## src/rtl/dmem_access.sv

```systemverilog
// dmem_access: load/store unit between the execute stage and a req/gnt/rvalid
// data-memory port. Captures one access, drives a word-aligned request with
// byte enables, extracts and extends load data, and stalls upstream meanwhile.
// Optional feature macro: DMEM_MISALIGN_TRAP_EN (trap misaligned H/W accesses
// instead of issuing them with the low offending address bits ignored).
module dmem_access #(
   parameter int DWIDTH = 32,
   parameter int AWIDTH = 32
) (
   input  logic              clk,
   input  logic              reset,
   input  logic              valid_i,
   input  logic [AWIDTH-1:0] addr_i,
   input  logic [DWIDTH-1:0] store_data_i,
   input  logic              memren_i,
   input  logic              memwen_i,
   input  logic [2:0]        funct3_i,
   output logic              mem_req_o,
   output logic              mem_we_o,
   output logic [AWIDTH-1:0] mem_addr_o,
   output logic [DWIDTH-1:0] mem_wdata_o,
   output logic [3:0]        mem_be_o,
   input  logic              mem_gnt_i,
   input  logic              mem_rvalid_i,
   input  logic [DWIDTH-1:0] mem_rdata_i,
   output logic [DWIDTH-1:0] memory_data_o,
   output logic              stall_o,
   output logic              done_o,
   output logic              misaligned_o
);

   typedef enum logic [1:0] {S_IDLE, S_REQ, S_WAIT, S_DONE} state_t;

   localparam logic [1:0] SZ_B = 2'd0;
   localparam logic [1:0] SZ_H = 2'd1;
   localparam logic [1:0] SZ_W = 2'd2;

   // Undefined funct3 encodings fall through to word size.
   function automatic logic [1:0] size_of(input logic [2:0] f);
      case (f)
         3'b000, 3'b100: size_of = SZ_B;
         3'b001, 3'b101: size_of = SZ_H;
         default:        size_of = SZ_W;
      endcase
   endfunction

   // Byte lane offset; bits that would make an H/W access misaligned are dropped.
   function automatic logic [1:0] lane_off(input logic [1:0] sz, input logic [1:0] a);
      case (sz)
         SZ_B:    lane_off = a;
         SZ_H:    lane_off = {a[1], 1'b0};
         default: lane_off = 2'b00;
      endcase
   endfunction

   function automatic logic [3:0] lane_be(input logic [1:0] sz, input logic [1:0] off);
      case (sz)
         SZ_B:    lane_be = 4'b0001 << off;
         SZ_H:    lane_be = 4'b0011 << off;
         default: lane_be = 4'b1111;
      endcase
   endfunction

   function automatic logic [DWIDTH-1:0] store_lanes(input logic [1:0] sz,
                                                     input logic [DWIDTH-1:0] d);
      case (sz)
         SZ_B:    store_lanes = {(DWIDTH/8){d[7:0]}};
         SZ_H:    store_lanes = {(DWIDTH/16){d[15:0]}};
         default: store_lanes = d;
      endcase
   endfunction

   // Shift the addressed lane down, then sign- or zero-extend (funct3[2] = unsigned).
   function automatic logic [DWIDTH-1:0] load_extract(input logic [DWIDTH-1:0] rdata,
                                                      input logic [2:0] f,
                                                      input logic [1:0] off);
      logic [DWIDTH-1:0] sh;
      logic              sgn;
      sh  = rdata >> {off, 3'b000};
      sgn = ~f[2];
      case (size_of(f))
         SZ_B:    load_extract = {{(DWIDTH-8){sh[7] & sgn}}, sh[7:0]};
         SZ_H:    load_extract = {{(DWIDTH-16){sh[15] & sgn}}, sh[15:0]};
         default: load_extract = sh;
      endcase
   endfunction

`ifdef DMEM_MISALIGN_TRAP_EN
   function automatic logic is_misaligned(input logic [1:0] sz, input logic [1:0] a);
      is_misaligned = ((sz == SZ_H) && a[0]) || ((sz == SZ_W) && (a != 2'b00));
   endfunction
`endif

   state_t            state_q, state_d;
   logic [AWIDTH-1:0] addr_q, addr_d;
   logic [DWIDTH-1:0] sdata_q, sdata_d;
   logic [2:0]        funct3_q, funct3_d;
   logic              we_q, we_d;
   logic [DWIDTH-1:0] mdata_q, mdata_d;
   logic              mis_q, mis_d;
   logic              accept;
   logic [1:0]        size_q;
   logic [1:0]        off_q;

   assign size_q = size_of(funct3_q);
   assign off_q  = lane_off(size_q, addr_q[1:0]);
   assign accept = (state_q == S_IDLE) && valid_i && (memren_i || memwen_i);

   // Next-state logic and access capture.
   always_comb begin
      state_d  = state_q;
      addr_d   = addr_q;
      sdata_d  = sdata_q;
      funct3_d = funct3_q;
      we_d     = we_q;
      mdata_d  = mdata_q;
      mis_d    = mis_q;
      case (state_q)
         S_IDLE: begin
            if (accept) begin
               addr_d   = addr_i;
               sdata_d  = store_data_i;
               funct3_d = funct3_i;
               we_d     = memwen_i;
               mis_d    = 1'b0;
               state_d  = S_REQ;
`ifdef DMEM_MISALIGN_TRAP_EN
               if (is_misaligned(size_of(funct3_i), addr_i[1:0])) begin
                  mis_d   = 1'b1;
                  state_d = S_DONE;
               end
`endif
            end
         end
         S_REQ: begin
            if (mem_gnt_i) state_d = we_q ? S_DONE : S_WAIT;
         end
         S_WAIT: begin
            if (mem_rvalid_i) begin
               mdata_d = load_extract(mem_rdata_i, funct3_q, off_q);
               state_d = S_DONE;
            end
         end
         default: state_d = S_IDLE;
      endcase
   end

   // State and capture registers; reset abandons any access in flight.
   always_ff @(posedge clk) begin
      if (reset) begin
         state_q  <= S_IDLE;
         addr_q   <= '0;
         sdata_q  <= '0;
         funct3_q <= '0;
         we_q     <= 1'b0;
         mdata_q  <= '0;
         mis_q    <= 1'b0;
      end else begin
         state_q  <= state_d;
         addr_q   <= addr_d;
         sdata_q  <= sdata_d;
         funct3_q <= funct3_d;
         we_q     <= we_d;
         mdata_q  <= mdata_d;
         mis_q    <= mis_d;
      end
   end

   // Memory port and pipeline handshake outputs.
   always_comb begin
      mem_req_o     = (state_q == S_REQ);
      mem_we_o      = mem_req_o && we_q;
      mem_addr_o    = {addr_q[AWIDTH-1:2], 2'b00};
      mem_be_o      = mem_req_o ? lane_be(size_q, off_q) : 4'b0000;
      mem_wdata_o   = mem_we_o ? store_lanes(size_q, sdata_q) : '0;
      memory_data_o = mdata_q;
      stall_o       = (state_q == S_REQ) || (state_q == S_WAIT) || accept;
      done_o        = (state_q == S_DONE);
`ifdef DMEM_MISALIGN_TRAP_EN
      misaligned_o  = done_o && mis_q;
`else
      misaligned_o  = 1'b0 & mis_q;
`endif
   end

endmodule
```

## config.mk

```make
export PLATFORM = ihp-sg13g2
export DESIGN_NAME = dmem_access
export DESIGN_NICKNAME = d
export VERILOG_FILES = /design/src/rtl/dmem_access.sv
export SDC_FILE = /design/constraint.sdc
export NUM_CORES = 1
export LEC_CHECK = 0
export BUFFER_PORTS_ARGS = -buffer_cell sg13g2_buf_2
export CAP_MARGIN = 15
export CORE_MARGIN = 20
export CORE_UTILIZATION = 52
export DETAILED_ROUTE_END_ITERATION = 7
export GPL_TIMING_DRIVEN = 0
export PLACE_DENSITY = 0.84
export SLEW_MARGIN = 40
export SYNTH_ARGS = -nofsm -noshare
export SYNTH_HDL_FRONTEND = slang
export SYNTH_SLANG_ARGS = --single-unit
```

## constraint.sdc

```tcl
create_clock -name clk -period 1.6 [get_ports clk]
set_input_delay 0.24 -clock clk [delete_from_list [all_inputs] [get_ports clk]]
set_output_delay 0.24 -clock clk [all_outputs]
set_load 0.005 [all_outputs]
```

; After elaboration in Yosys (flattened, before gate mapping)
; Cells that the tools add are included.
[op_classes]
eq_ne = 11
n_shift = 3
muxes = 14
bitwise = 3
n_reduce_logical = 15
[ops]
columns = operator, n
row1 = case mux 32 bit (2 select lines), 2
row2 = 2-to-1 mux 32 bit, 1
row3 = >> shifter 32 x 5 -> 32 bit, 1
row4 = 2-to-1 mux 2 bit, 5
row5 = case mux 2 bit (2 select lines), 2
row6 = case mux 4 bit (2 select lines), 1
row7 = "equality test 2 x 1 -> 1 bit, second input constant", 3
row8 = "equality test 3 bit, second input constant", 2
row9 = logical NOT 2 bit, 3
row10 = case mux 2 bit (3 select lines), 1
row11 = "equality test 2 bit, second input constant", 2
row12 = 2-to-1 mux 4 bit, 1
row13 = "!= test 2 bit, second input constant", 2
row14 = AND reduction 2 bit, 2
row15 = OR reduction 2 bit, 2
row16 = "<< shifter 1 x 2 -> 4 bit, first input constant", 1
row17 = "<< shifter 2 x 2 -> 4 bit, first input constant", 1
row18 = "equality test 3 x 1 -> 1 bit, second input constant", 1
row19 = logical AND 1 bit, 3
row20 = logical NOT 3 bit, 1
row21 = logical OR 1 bit, 3
row22 = AND reduction 3 bit, 1
row23 = AND 1 bit, 2
row24 = "!= test 2 x 1 -> 1 bit, second input constant", 1
row25 = 2 further kinds, 2
[word_totals]
reg_bits = 102
input_bits = 106
out_inout_bits = 105

; Depth between registers and ports, before layout
; Gate-level depths: netlist (run 1).
[depth]
word_depth = 8
ltp_mapped = 9
ltp_nobuf = 5

; Worst setup path after synthesis (run 1)
; Ideal clock, no wire load.
[synth_timing]
kind = reg2reg
start = register addr_q[1]
end = register mdata_q[20] (netlist: memory_data_o[20])
setup_time_ps = 136
t_arrival_ps = 1197
required_ps = 1464
path_slack_ps = 267
stages_incl_launch_ff = 10
period_less_slack_ps = 1333
cell_sequence = dfrbpq_1 -> buf_16 -> nor2b_2 -> buf_8 -> mux2_1 -> mux2_2 -> a221oi_1 -> buf_4 -> buf_16 -> a221oi_1
[synth_between]
elab_chain_cells = 4
[synth_lines]
columns = element, line
row1 = from (decl), 95  ; logic [AWIDTH-1:0] addr_q, addr_d;
row2 = from (signal assigned), 160  ; addr_q <= addr_d;
row3 = case mux 2 bit (2 select lines) (*), 49  ; case (sz)
row4 = >> shifter 32 x 5 -> 32 bit (*), 79  ; sh = rdata >> {off, 3'b000};
row5 = "AND 1 bit, on equally long branches", "83, 82"
row6 = case mux 32 bit (2 select lines) (*), 81  ; case (size_of(f))
row7 = to (signal assigned), 164  ; mdata_q <= mdata_d;
row8 = to (decl), 99  ; logic [DWIDTH-1:0] mdata_q, mdata_d;
; Mark *: on every way between the ends. The rest lies on a longest branch, timed or not.
; A chain may end at the register's enable or synchronous reset.

; Worst setup path after layout (run 1)
[layout_timing]
start = register addr_q[0]
end = register mdata_q[29] (netlist: memory_data_o[29])
; The elaborated chain is that of the path after synthesis.

==> impl_metrics.csv, run 1 <==
group,metric,value,unit
floorplan,starting_density,53.3,%
flow_run,drv.max_cap_violation_count,0,
finish,num_antenna_cells,0,
clock_network,clk_pin_slew_worst_paths,0.03,ns
timing,finalClockSkew,0.00593,ns
floorplan,die_w,179,um
worst_setup_path,worst-r2r-cell-count,12,
finish,fill_cells,945,
placement,placed_cells,1038,
timing,final-hold-violation-count,0,
yosys,seq_area_frac_synth,49.7,%
timing,finalMaxSlewViolations,0,
floorplan,fp.dieH,179,um
placement,numPortBuffers,206,
power_and_ir_drop,power,6.76,mW
clock_network,root_buffer,"sg13g2_buf_8",
timing,post-route-period-util,97.6,%
placement,post-dp-hpwl,22.7,mm
route,drc,0,
worst_setup_path,critical_path.max_fanout,8,
floorplan,die-area,0.0321,mm2
route,route.detailed.wl_per_inst,25.9,um
finish,layout-area-overhead-vs-synth,41.0,%
timing,drv_fanout,1,
clock_network,numCtsBuffers,17,
outcome,violations,"fanout limit",
floorplan,rows,36,
global_route,grt_usage,11.5,%
clock_network,clkLatencyLatePin,0.30,ns
yosys,synth_area,0.0101,mm2
yosys,netlist_instances,680,
power_and_ir_drop,power.density,477,mW/mm2
finish,finish.net_count,1172,
clock_network,holdBufCountCts,0,
outcome,outcome,"finished, violations left",
route,routed_wl,27.8,mm
yosys,yosys.cell_types.count,29,
global_route,grt_overflow_total,0,
global_route,antenna_violations_before_repair,0,
yosys,synth_top_flop_cell,"sg13g2_dfrbpq_1",
global_route,grt_start_max_net_pins,17,
floorplan,io_pins,211,
global_route,grt_pass1_wl,40.7,mm
floorplan,tap-cell-count,0,
route,final_antenna_net_count,0,
yosys,synthTopCellsByArea,"sg13g2_dfrbpq_1 (50%), sg13g2_nand2_1 (14%), sg13g2_a21oi_1 (9.6%)",
yosys,post-synth-top-area-fraction,49.7,%
timing,max_freq,0.640,GHz
worst_setup_path,setup.worst_path.end_class,"flop",
worst_setup_path,setup.worst_path.start_class,"flop",
min_path,worstHoldPathCells,3,
power_and_ir_drop,worst_ir_drop_vdd,22.0,mV
yosys,synth.cells.most_frequent,"sg13g2_nand2_1 (200), sg13g2_a21oi_1 (106), sg13g2_dfrbpq_1 (102)",
yosys,post-synth-top-area-cell,"sg13g2_dfrbpq_1",
clock_network,max-clock-path-buffers,2,
clock_network,cts_htree_levels,4,
route,avgViaCountPerCell,5.38,
timing,timing_worst_slew_pin_value,0.235,ns
timing,final-setup-viol-count,0,
timing,setup_ws,0.0377,ns
floorplan,core,0.0189,mm2
route,routed-via-count,5776,
route,initialDrtViolationCount,314,
yosys,avgSynthCellArea,14.8,um2
global_route,grt_pass1_vias,5758,
finish,design_area,0.0142,mm2
finish,drive_above_1_share,25.8,%
yosys,ys.warnings.count,1,
yosys,ys_seq_elements,102,
yosys,synth.most_common_cell,"sg13g2_nand2_1",
worst_setup_path,crit_required,1.76,ns
finish,final_util,75.1,%
placement,pre_cts_slack,-0.385,ns
min_path,hp-class,"in -> reg",
finish,post_layout_nonfiller_instances,1074,
timing,max_slew_margin,90.6,%
placement,placed_area,0.0130,mm2
clock_network,cts.sink_count,102,
timing,final_period_minus_worst_setup_slack,1.56,ns
clock_network,cts_tree,"built",
power_and_ir_drop,leakagePower,373,nW
route,drt-pass1-iter-count,5,
worst_setup_path,worstPathArrival,1.72,ns
worst_setup_path,critical_path_class,"reg -> reg",
placement,finalWeightedCongestion,0.564,
registers in the layout (all words and copies together), names as in the netlist:
| name | flops |
|---|---|
| addr_q | 32 |
| funct3_q | 3 |
| memory_data_o | 32 |
| sdata_q | 32 |
| state_q | 2 |
| we_q | 1 |
power by group:
group / switching (mW) / internal (mW)
logic: 0.409 / 0.362
clock network: 0.794 / 1.52
registers: 0.0563 / 3.63
total: 1.26 / 5.51
critical path: stages (launching register included):
cell and delay, ns:
sg13g2_dfrbpq_1 0.20, sg13g2_nand2b_1 0.09, sg13g2_buf_8 0.09, sg13g2_buf_8 0.08, sg13g2_nor2_2 0.08, sg13g2_buf_8 0.09, sg13g2_buf_8 0.08, sg13g2_mux2_2 0.18
sg13g2_a221oi_1 0.17, sg13g2_buf_4 0.14, sg13g2_buf_16 0.07, sg13g2_buf_8 0.07, sg13g2_a221oi_1 0.07
logic make-up after synthesis:
kind of cell / after synthesis / share of synthesized area (%)
and+or+nand+nor: 285 / 22.0
AOI/OAI and AO/OA: 156 / 15.6
buffers and inverters: 119 / 9.65
DFF: 102 / 49.7
muxes: 16 / 2.90
other: 2 / 0.144
cell usage in the layout, fill, tap and decap left out, types with 19 or more instances in the layout:
master           Yosys  routed
sg13g2_a21oi_1     106     105
sg13g2_a221oi_1     26      26
sg13g2_nor2_1       23      23
sg13g2_tiehi         1     102
sg13g2_inv_1        28      38
sg13g2_nand2_1     200     199
sg13g2_buf_2        10     225
sg13g2_dfrbpq_1    102     100
sg13g2_buf_1        73     105
sg13g2_o21ai_1      19      19
final timing paths:
| check | startpoint | slack [ns] | endpoint |
|---|---|---|---|
| worst max register to register | addr_q[0]$_SDFFE_PP0P_ | 0.04 | memory_data_o[29]$_SDFFE_PP0P_ |
| worst min register to register | addr_q[4]$_SDFFE_PP0P_ | 0.29 | addr_q[4]$_SDFFE_PP0P_ |
| worst max-delay path | addr_q[0]$_SDFFE_PP0P_ | 0.04 | memory_data_o[29]$_SDFFE_PP0P_ |
| worst min-delay path | store_data_i[6] | 0.11 | sdata_q[6]$_SDFFE_PP0P_ |
metal layers:
layer	GRT usage (%)	routed length [um]	vias to the layer above
Metal1	-	-	2963
Metal2	29.7	14400	2586
Metal4	0.129	1430	8
Metal3	17.6	11900	219
Metal5	0	95	-
through the flow:
step | hold slack, ns | TNS (ns)
3_3_place_gp | 0.284 | 0
6_report | 0.109 | 0
4_1_cts | 0.0946 | 0
2_1_floorplan | 0.276 | 0
3_5_place_dp | 0.286 | -6.08
5_1_grt | 0.0936 | -0.131
cell type report:
| cell class | instances | area (um2) | share of cell area [%] |
|---|---|---|---|
| tie | 105 | 762 | 5.37 |
| timing repair buffer | 266 | 2520 | 17.8 |
| inverter | 29 | 160 | 1.13 |
| sequential | 102 | 5000 | 35.3 |
| clock buffer | 17 | 749 | 5.28 |
| multi-input combinational | 457 | 4100 | 28.9 |
| buffer | 88 | 836 | 5.90 |
| clock inverter | 10 | 54.4 | 0.384 |
timing repair:
item                       CTS  global route
pin swaps                    1             5
gates resized for setup     37            23
setup endpoints to repair   55            57
gates cloned                 0             0
setup buffers                3             8
Power figures use the tool's default switching activity.
==> run 2, diff against run 1 <==
--- a/config.mk
+++ b/config.mk
@@ -9,6 +9,7 @@
 export CAP_MARGIN = 15
 export CORE_MARGIN = 20
 export CORE_UTILIZATION = 52
+export CTS_BUF_LIST = sg13g2_buf_16
 export DETAILED_ROUTE_END_ITERATION = 7
 export GPL_TIMING_DRIVEN = 0
 export PLACE_DENSITY = 0.84
==> impl_metrics.csv, run 2 (synthesis results as in run 1) <==
group,metric,value,unit
clock_network,holdBufCountCts,0,
finish,final_util,74.5,%
clock_network,clkLatencyLatePin,0.21,ns
route,length_of_routed_wiring_on_metal2,14.2,mm
timing,finalClockSkew,0.00598,ns
flow_run,drv.max_cap_violation_count,0,
finish,layout_commonest_cell,"sg13g2_buf_2",
route,route.detailed.wl_per_inst,25.8,um
clock_network,numCtsBuffers,17,
route,routed_wl,27.6,mm
worst_setup_path,critical_path_class,"reg -> reg",
worst_setup_path,setup.worst_path.start_class,"flop",
floorplan,die-area,0.0321,mm2
outcome,outcome,"finished, violations left",
placement,placed_area,0.0130,mm2
clock_network,cts.sink_count,102,
route,drc,0,
timing,final-hold-violation-count,0,
route,initialDrtViolationCount,357,
route,drt-pass1-iter-count,5,
global_route,grt_usage,11.5,%
clock_network,cts_htree_levels,4,
power_and_ir_drop,worst_ir_drop_vdd,11.1,mV
placement,finalWeightedCongestion,0.564,
placement,post-dp-hpwl,22.7,mm
worst_setup_path,setup.worst_path.end_class,"flop",
timing,timing_worst_slew_pin_value,0.233,ns
timing,max_slew_margin,90.7,%
worst_setup_path,crit_required,1.68,ns
timing,hold-worst-slack,0.194,ns
floorplan,core,0.0189,mm2
timing,finalMaxSlewViolations,0,
worst_setup_path,worstPathArrival,1.64,ns
timing,post-route-period-util,97.7,%
floorplan,rows,36,
clock_network,root_buffer,"sg13g2_buf_16",
route,detailroute.wirelength.metal3,11.9,mm
min_path,hp-class,"in -> reg",
clock_network,clk_pin_slew_worst_paths,0.03,ns
placement,numPortBuffers,206,
power_and_ir_drop,power,6.78,mW
timing,final_period_minus_worst_setup_slack,1.56,ns
outcome,violations,"fanout limit",
timing,rsz_0062_raised_after_global_routing,"false",
finish,design_area,0.0141,mm2
route,avgViaCountPerCell,5.36,
global_route,grt_start_max_net_pins,17,
route,routed-via-count,5744,
power_and_ir_drop,power.density,482,mW/mm2
min_path,worst_min_delay_path_startpoint,"store_data_i[6]",
finish,finish.net_count,1170,
finish,final_cell_mix,"sg13g2_buf_2 (226), sg13g2_nand2_1 (199), sg13g2_buf_1 (110), sg13g2_a21oi_1 (106), sg13g2_tiehi (102)",
worst_setup_path,critical_path.max_fanout,8,
global_route,grt_pass1_vias,5753,
global_route,antenna_violations_before_repair,0,
clock_network,max-clock-path-buffers,2,
timing,final-setup-viol-count,0,
finish,layout-area-overhead-vs-synth,39.8,%
route,metal4_length,1.41,mm
finish,num_antenna_cells,0,
timing,max_freq,0.640,GHz
route,final_antenna_net_count,0,
global_route,grt_overflow_total,0,
floorplan,die_w,179,um
clock_network,cts_tree,"built",
timing,drv_fanout,1,
finish,drive_above_1_share,25.3,%
floorplan,io_pins,211,
global_route,grt_pass1_wl,40.6,mm
timing,fin_tns_setup,0,ns
power_and_ir_drop,leakagePower,378,nW
worst_setup_path,r2r-start,"funct3_q[0]$_SDFFE_PP0P_",
floorplan,tap-cell-count,0,
worst_setup_path,crit_start,"funct3_q[0]$_SDFFE_PP0P_",
floorplan,fp.dieH,179,um
floorplan,starting_density,53.3,%
==> run 2: cell types whose count changed in the layout (fill, tap and decap cells not counted), sizes merged <==
cell	change
buf	-2
==> run 2: power by group <==
part	internal (mW)	switching, mW
sequential	3.63	0.0562
clock	1.55	0.791
combinational	0.343	0.403
total	5.53	1.25
==> run 2: path summary, 6_finish.rpt <==
kind,end,slack [ns],cells past startpoint
worst max-delay path,memory_data_o[29]$_SDFFE_PP0P_,0.04,12
worst min-delay path,sdata_q[6]$_SDFFE_PP0P_,0.19,3
worst max register to register,memory_data_o[29]$_SDFFE_PP0P_,0.04,12
worst min register to register,addr_q[4]$_SDFFE_PP0P_,0.29,2
==> run 2: final cells by class <==
class	instances	area (um2)
plain buffers	89	806
clock buffers	17	771
clock inverters	10	54.4
fillers	949	4810
inverters	29	160
multi-input cells	457	4100
flip-flops and latches	102	5000
tie cells	105	762
repair buffers	263	2410
==> run 2: repair_timing <==
item | 4_1_cts | 5_1_grt
pin swaps | 1 | 5
setup endpoints to repair | 41 | 56
setup buffers | 2 | 6
gates resized for setup | 25 | 15
==> run 2: worst max-delay path: stages (launching register included) <==
cell,delay [ns]
sg13g2_dfrbpq_2,0.19
sg13g2_nand2b_1,0.11
sg13g2_buf_8,0.09
sg13g2_buf_8,0.08
sg13g2_nor2_2,0.08
sg13g2_buf_8,0.09
sg13g2_buf_8,0.08
sg13g2_mux2_2,0.19
sg13g2_a221oi_1,0.17
sg13g2_buf_4,0.14
sg13g2_buf_16,0.07
sg13g2_buf_8,0.07
sg13g2_a221oi_1,0.07
==> run 2: per-layer routing <==
metal / global-route usage, % / vias to the layer above / part of all wire (%)
Metal5: 0 / - / 0.10
Metal1: - / 2953 / -
Metal4: 0.129 / 4 / 5.1
Metal3: 17.5 / 203 / 43
Metal2: 29.6 / 2584 / 52
==> run 2: per-stage QoR <==
stage / setup WS, ns / std cells
2_1_floorplan: 0.267 / 783
3_3_place_gp: 0.174 / 989
3_5_place_dp: -0.385 / 1038
4_1_cts: 0.00534 / 1067
5_1_grt: 0.00172 / 1072
6_report: 0.0373 / 1072
==> run 3, diff against run 2 <==
--- a/config.mk
+++ b/config.mk
@@ -8,11 +8,11 @@
 export BUFFER_PORTS_ARGS = -buffer_cell sg13g2_buf_2
 export CAP_MARGIN = 15
 export CORE_MARGIN = 20
-export CORE_UTILIZATION = 52
+export CORE_UTILIZATION = 41
 export CTS_BUF_LIST = sg13g2_buf_16
 export DETAILED_ROUTE_END_ITERATION = 7
 export GPL_TIMING_DRIVEN = 0
-export PLACE_DENSITY = 0.84
+export PLACE_DENSITY = 0.68
 export SLEW_MARGIN = 40
 export SYNTH_ARGS = -nofsm -noshare
 export SYNTH_HDL_FRONTEND = slang
==> impl_metrics.csv, run 3 (synthesis results as in run 1) <==
group,metric,value,unit
clock_network,max-clock-path-buffers,2,
power_and_ir_drop,power.density,481,mW/mm2
min_path,worst_min_delay_path_startpoint,"addr_i[2]",
route,routed_wl,29.2,mm
route,routed-via-count,5616,
global_route,antenna_violations_before_repair,0,
finish,final_util,59.8,%
finish,layout-area-overhead-vs-synth,40.2,%
route,final_antenna_net_count,0,
timing,post-route-period-util,96.7,%
timing,finalMaxSlewViolations,0,
placement,post-dp-hpwl,23.9,mm
timing,final-hold-violation-count,0,
clock_network,cts_htree_levels,4,
floorplan,tap-cell-count,0,
min_path,worst_hold_path.endpoint,"addr_q[2]$_SDFFE_PP0P_",
floorplan,die_w,197,um
clock_network,cts_tree,"built",
min_path,hp-class,"in -> reg",
worst_setup_path,r2r-start,"funct3_q[0]$_SDFFE_PP0P_",
timing,final_period_minus_worst_setup_slack,1.55,ns
worst_setup_path,worstReg2RegEnd,"memory_data_o[27]$_SDFFE_PP0P_",
worst_setup_path,worst-r2r-cell-count,12,
global_route,grt_pass1_vias,5770,
power_and_ir_drop,seq_power_share,54.4,%
power_and_ir_drop,intPower,5.53,mW
route,avgViaCountPerCell,5.23,
worst_setup_path,worstPathArrival,1.63,ns
clock_network,cts.sink_count,102,
route,initialDrtViolationCount,276,
timing,rsz_0062_raised_after_global_routing,"true",
timing,final-setup-viol-count,0,
floorplan,rows,40,
outcome,violations,"fanout limit",
route,drc,0,
clock_network,numCtsBuffers,17,
floorplan,starting_density,42.6,%
global_route,grt_overflow_total,0,
placement,numPortBuffers,206,
floorplan,io_pins,211,
floorplan,fp.dieH,197,um
timing,setup_ws,0.0525,ns
clock_network,clkLatencyLatePin,0.22,ns
power_and_ir_drop,net-switching-power,1.25,mW
route,route.detailed.wl_per_inst,27.2,um
power_and_ir_drop,power_frac_comb,11.2,%
power_and_ir_drop,leakagePower,659,nW
timing,max_slew_margin,91.0,%
floorplan,core,0.0236,mm2
clock_network,root_buffer,"sg13g2_buf_16",
global_route,grt_usage,9.94,%
min_path,worstHoldPathCells,3,
worst_setup_path,critical_path_class,"reg -> reg",
power_and_ir_drop,switch_share,18.5,%
worst_setup_path,critical_path.max_fanout,8,
finish,num_antenna_cells,0,
placement,finalWeightedCongestion,0.578,
timing,finalClockSkew,0.00790,ns
timing,fin_tns_setup,0,ns
timing,drv_fanout,1,
worst_setup_path,setup.worst_path.end_class,"flop",
flow_run,drv.max_cap_violation_count,0,
finish,layout_commonest_cell,"sg13g2_buf_2",
finish,drive_above_1_share,25.7,%
finish,final_cell_mix,"sg13g2_buf_2 (228), sg13g2_nand2_1 (199), sg13g2_a21oi_1 (106), sg13g2_buf_1 (105), sg13g2_tiehi (102)",
placement,pre_cts_slack,-0.443,ns
outcome,outcome,"finished, violations left",
power_and_ir_drop,power.clock.fraction,34.5,%
timing,max_freq,0.646,GHz
global_route,grt_pass1_wl,42.6,mm
power_and_ir_drop,worst_ir_drop_vdd,15.1,mV
route,drt-pass1-iter-count,4,
timing,timing_worst_slew_pin_value,0.225,ns
clock_network,clk_pin_slew_worst_paths,0.03,ns
global_route,grt_start_max_net_pins,17,
floorplan,die-area,0.0387,mm2
worst_setup_path,setup.worst_path.start_class,"flop",
worst_setup_path,r2r_setup_slack,0.05,ns
finish,finish.net_count,1171,
worst_setup_path,crit_required,1.68,ns
==> run 3: changes by cell type in the layout (fill, tap and decap cells not counted), sizes merged <==
cell | before | now
buf | 369 | 370
==> run 3: power by group through the flow <==
stage	Clock, mW	Sequential (mW)	Combinational [mW]
final	2.34	3.69	0.758
after global routing	2.47	3.70	0.835
after CTS	2.38	3.69	0.732
after detailed placement	0	3.72	0.710
after global placement	0	3.71	0.660
after floorplan	0	3.69	0.395
==> run 3: metrics by stage <==
step | instance area (um2) | hold WS (ns) | instances | power [mW]
floorplan | 10800 | 0.276 | 783 | 4.09
global placement | 12700 | 0.284 | 989 | 4.37
detailed placement | 13000 | 0.287 | 1038 | 4.43
CTS | 14000 | 0.167 | 1068 | 6.80
global route | 14100 | 0.170 | 1073 | 7.00
finish | 14100 | 0.190 | 1073 | 6.79
==> run 3: how the worst max path moves through the flow <==
stage                             start                             end  slack (ns)  cells past startpoint
6_report       funct3_q[0]$_SDFFE_PP0P_  memory_data_o[27]$_SDFFE_PP0P_        0.05                     12
5_1_grt        funct3_q[1]$_SDFFE_PP0P_                 mem_wdata_o[27]       -0.02                      9
4_1_cts        funct3_q[0]$_SDFFE_PP0P_  memory_data_o[27]$_SDFFE_PP0P_       0.002                     12
3_5_place_dp   funct3_q[0]$_SDFFE_PP0P_  memory_data_o[27]$_SDFFE_PP0P_       -0.44                     12
3_3_place_gp     addr_q[1]$_SDFFE_PP0P_  memory_data_o[28]$_SDFFE_PP0P_        0.16                      9
2_1_floorplan    addr_q[1]$_SDFFE_PP0P_  memory_data_o[20]$_SDFFE_PP0P_        0.27                      9
==> run 3: per-layer routing <==
| layer | vias to the layer above | GRT usage [%] | part of all wire, % | wire (um) |
|---|---|---|---|---|
| Metal1 | 2960 | - | - | - |
| Metal2 | 2508 | 23.9 | 50 | 14700 |
| Metal3 | 148 | 16.4 | 46 | 13400 |
| Metal4 | 0 | 0.309 | 3.9 | 1140 |
| Metal5 | - | 0 | 0 | 0 |
==> run 3: area by class of cell <==
| class | instances | area [um2] |
|---|---|---|
| fillers | 1373 | 9480 |
| multi-input cells | 457 | 4090 |
| flip-flops and latches | 102 | 5000 |
| repair buffers | 266 | 2470 |
| clock inverters | 10 | 54.4 |
| plain buffers | 87 | 797 |
| tie cells | 105 | 762 |
| clock buffers | 17 | 771 |
| inverters | 29 | 160 |
==> run 3: timing repair <==
item,in CTS,in global routing
endpoints found under the setup margin,61,60
pin swaps,1,4
setup buffers,4,7
hold buffers,0,0
gates resized for setup,29,20
hold endpoints to repair,0,0
==> run 3: critical path, stage by stage, from the launching register on <==
cell             delay [ns]
sg13g2_dfrbpq_2        0.19
sg13g2_nand2b_1        0.11
sg13g2_buf_8           0.09
sg13g2_buf_8           0.08
sg13g2_nor2_2          0.06
sg13g2_buf_8           0.08
sg13g2_buf_8           0.08
sg13g2_mux2_2          0.19
sg13g2_a221oi_1        0.17
sg13g2_buf_4           0.15
sg13g2_buf_16          0.07
sg13g2_buf_8           0.07
sg13g2_a221oi_1        0.07
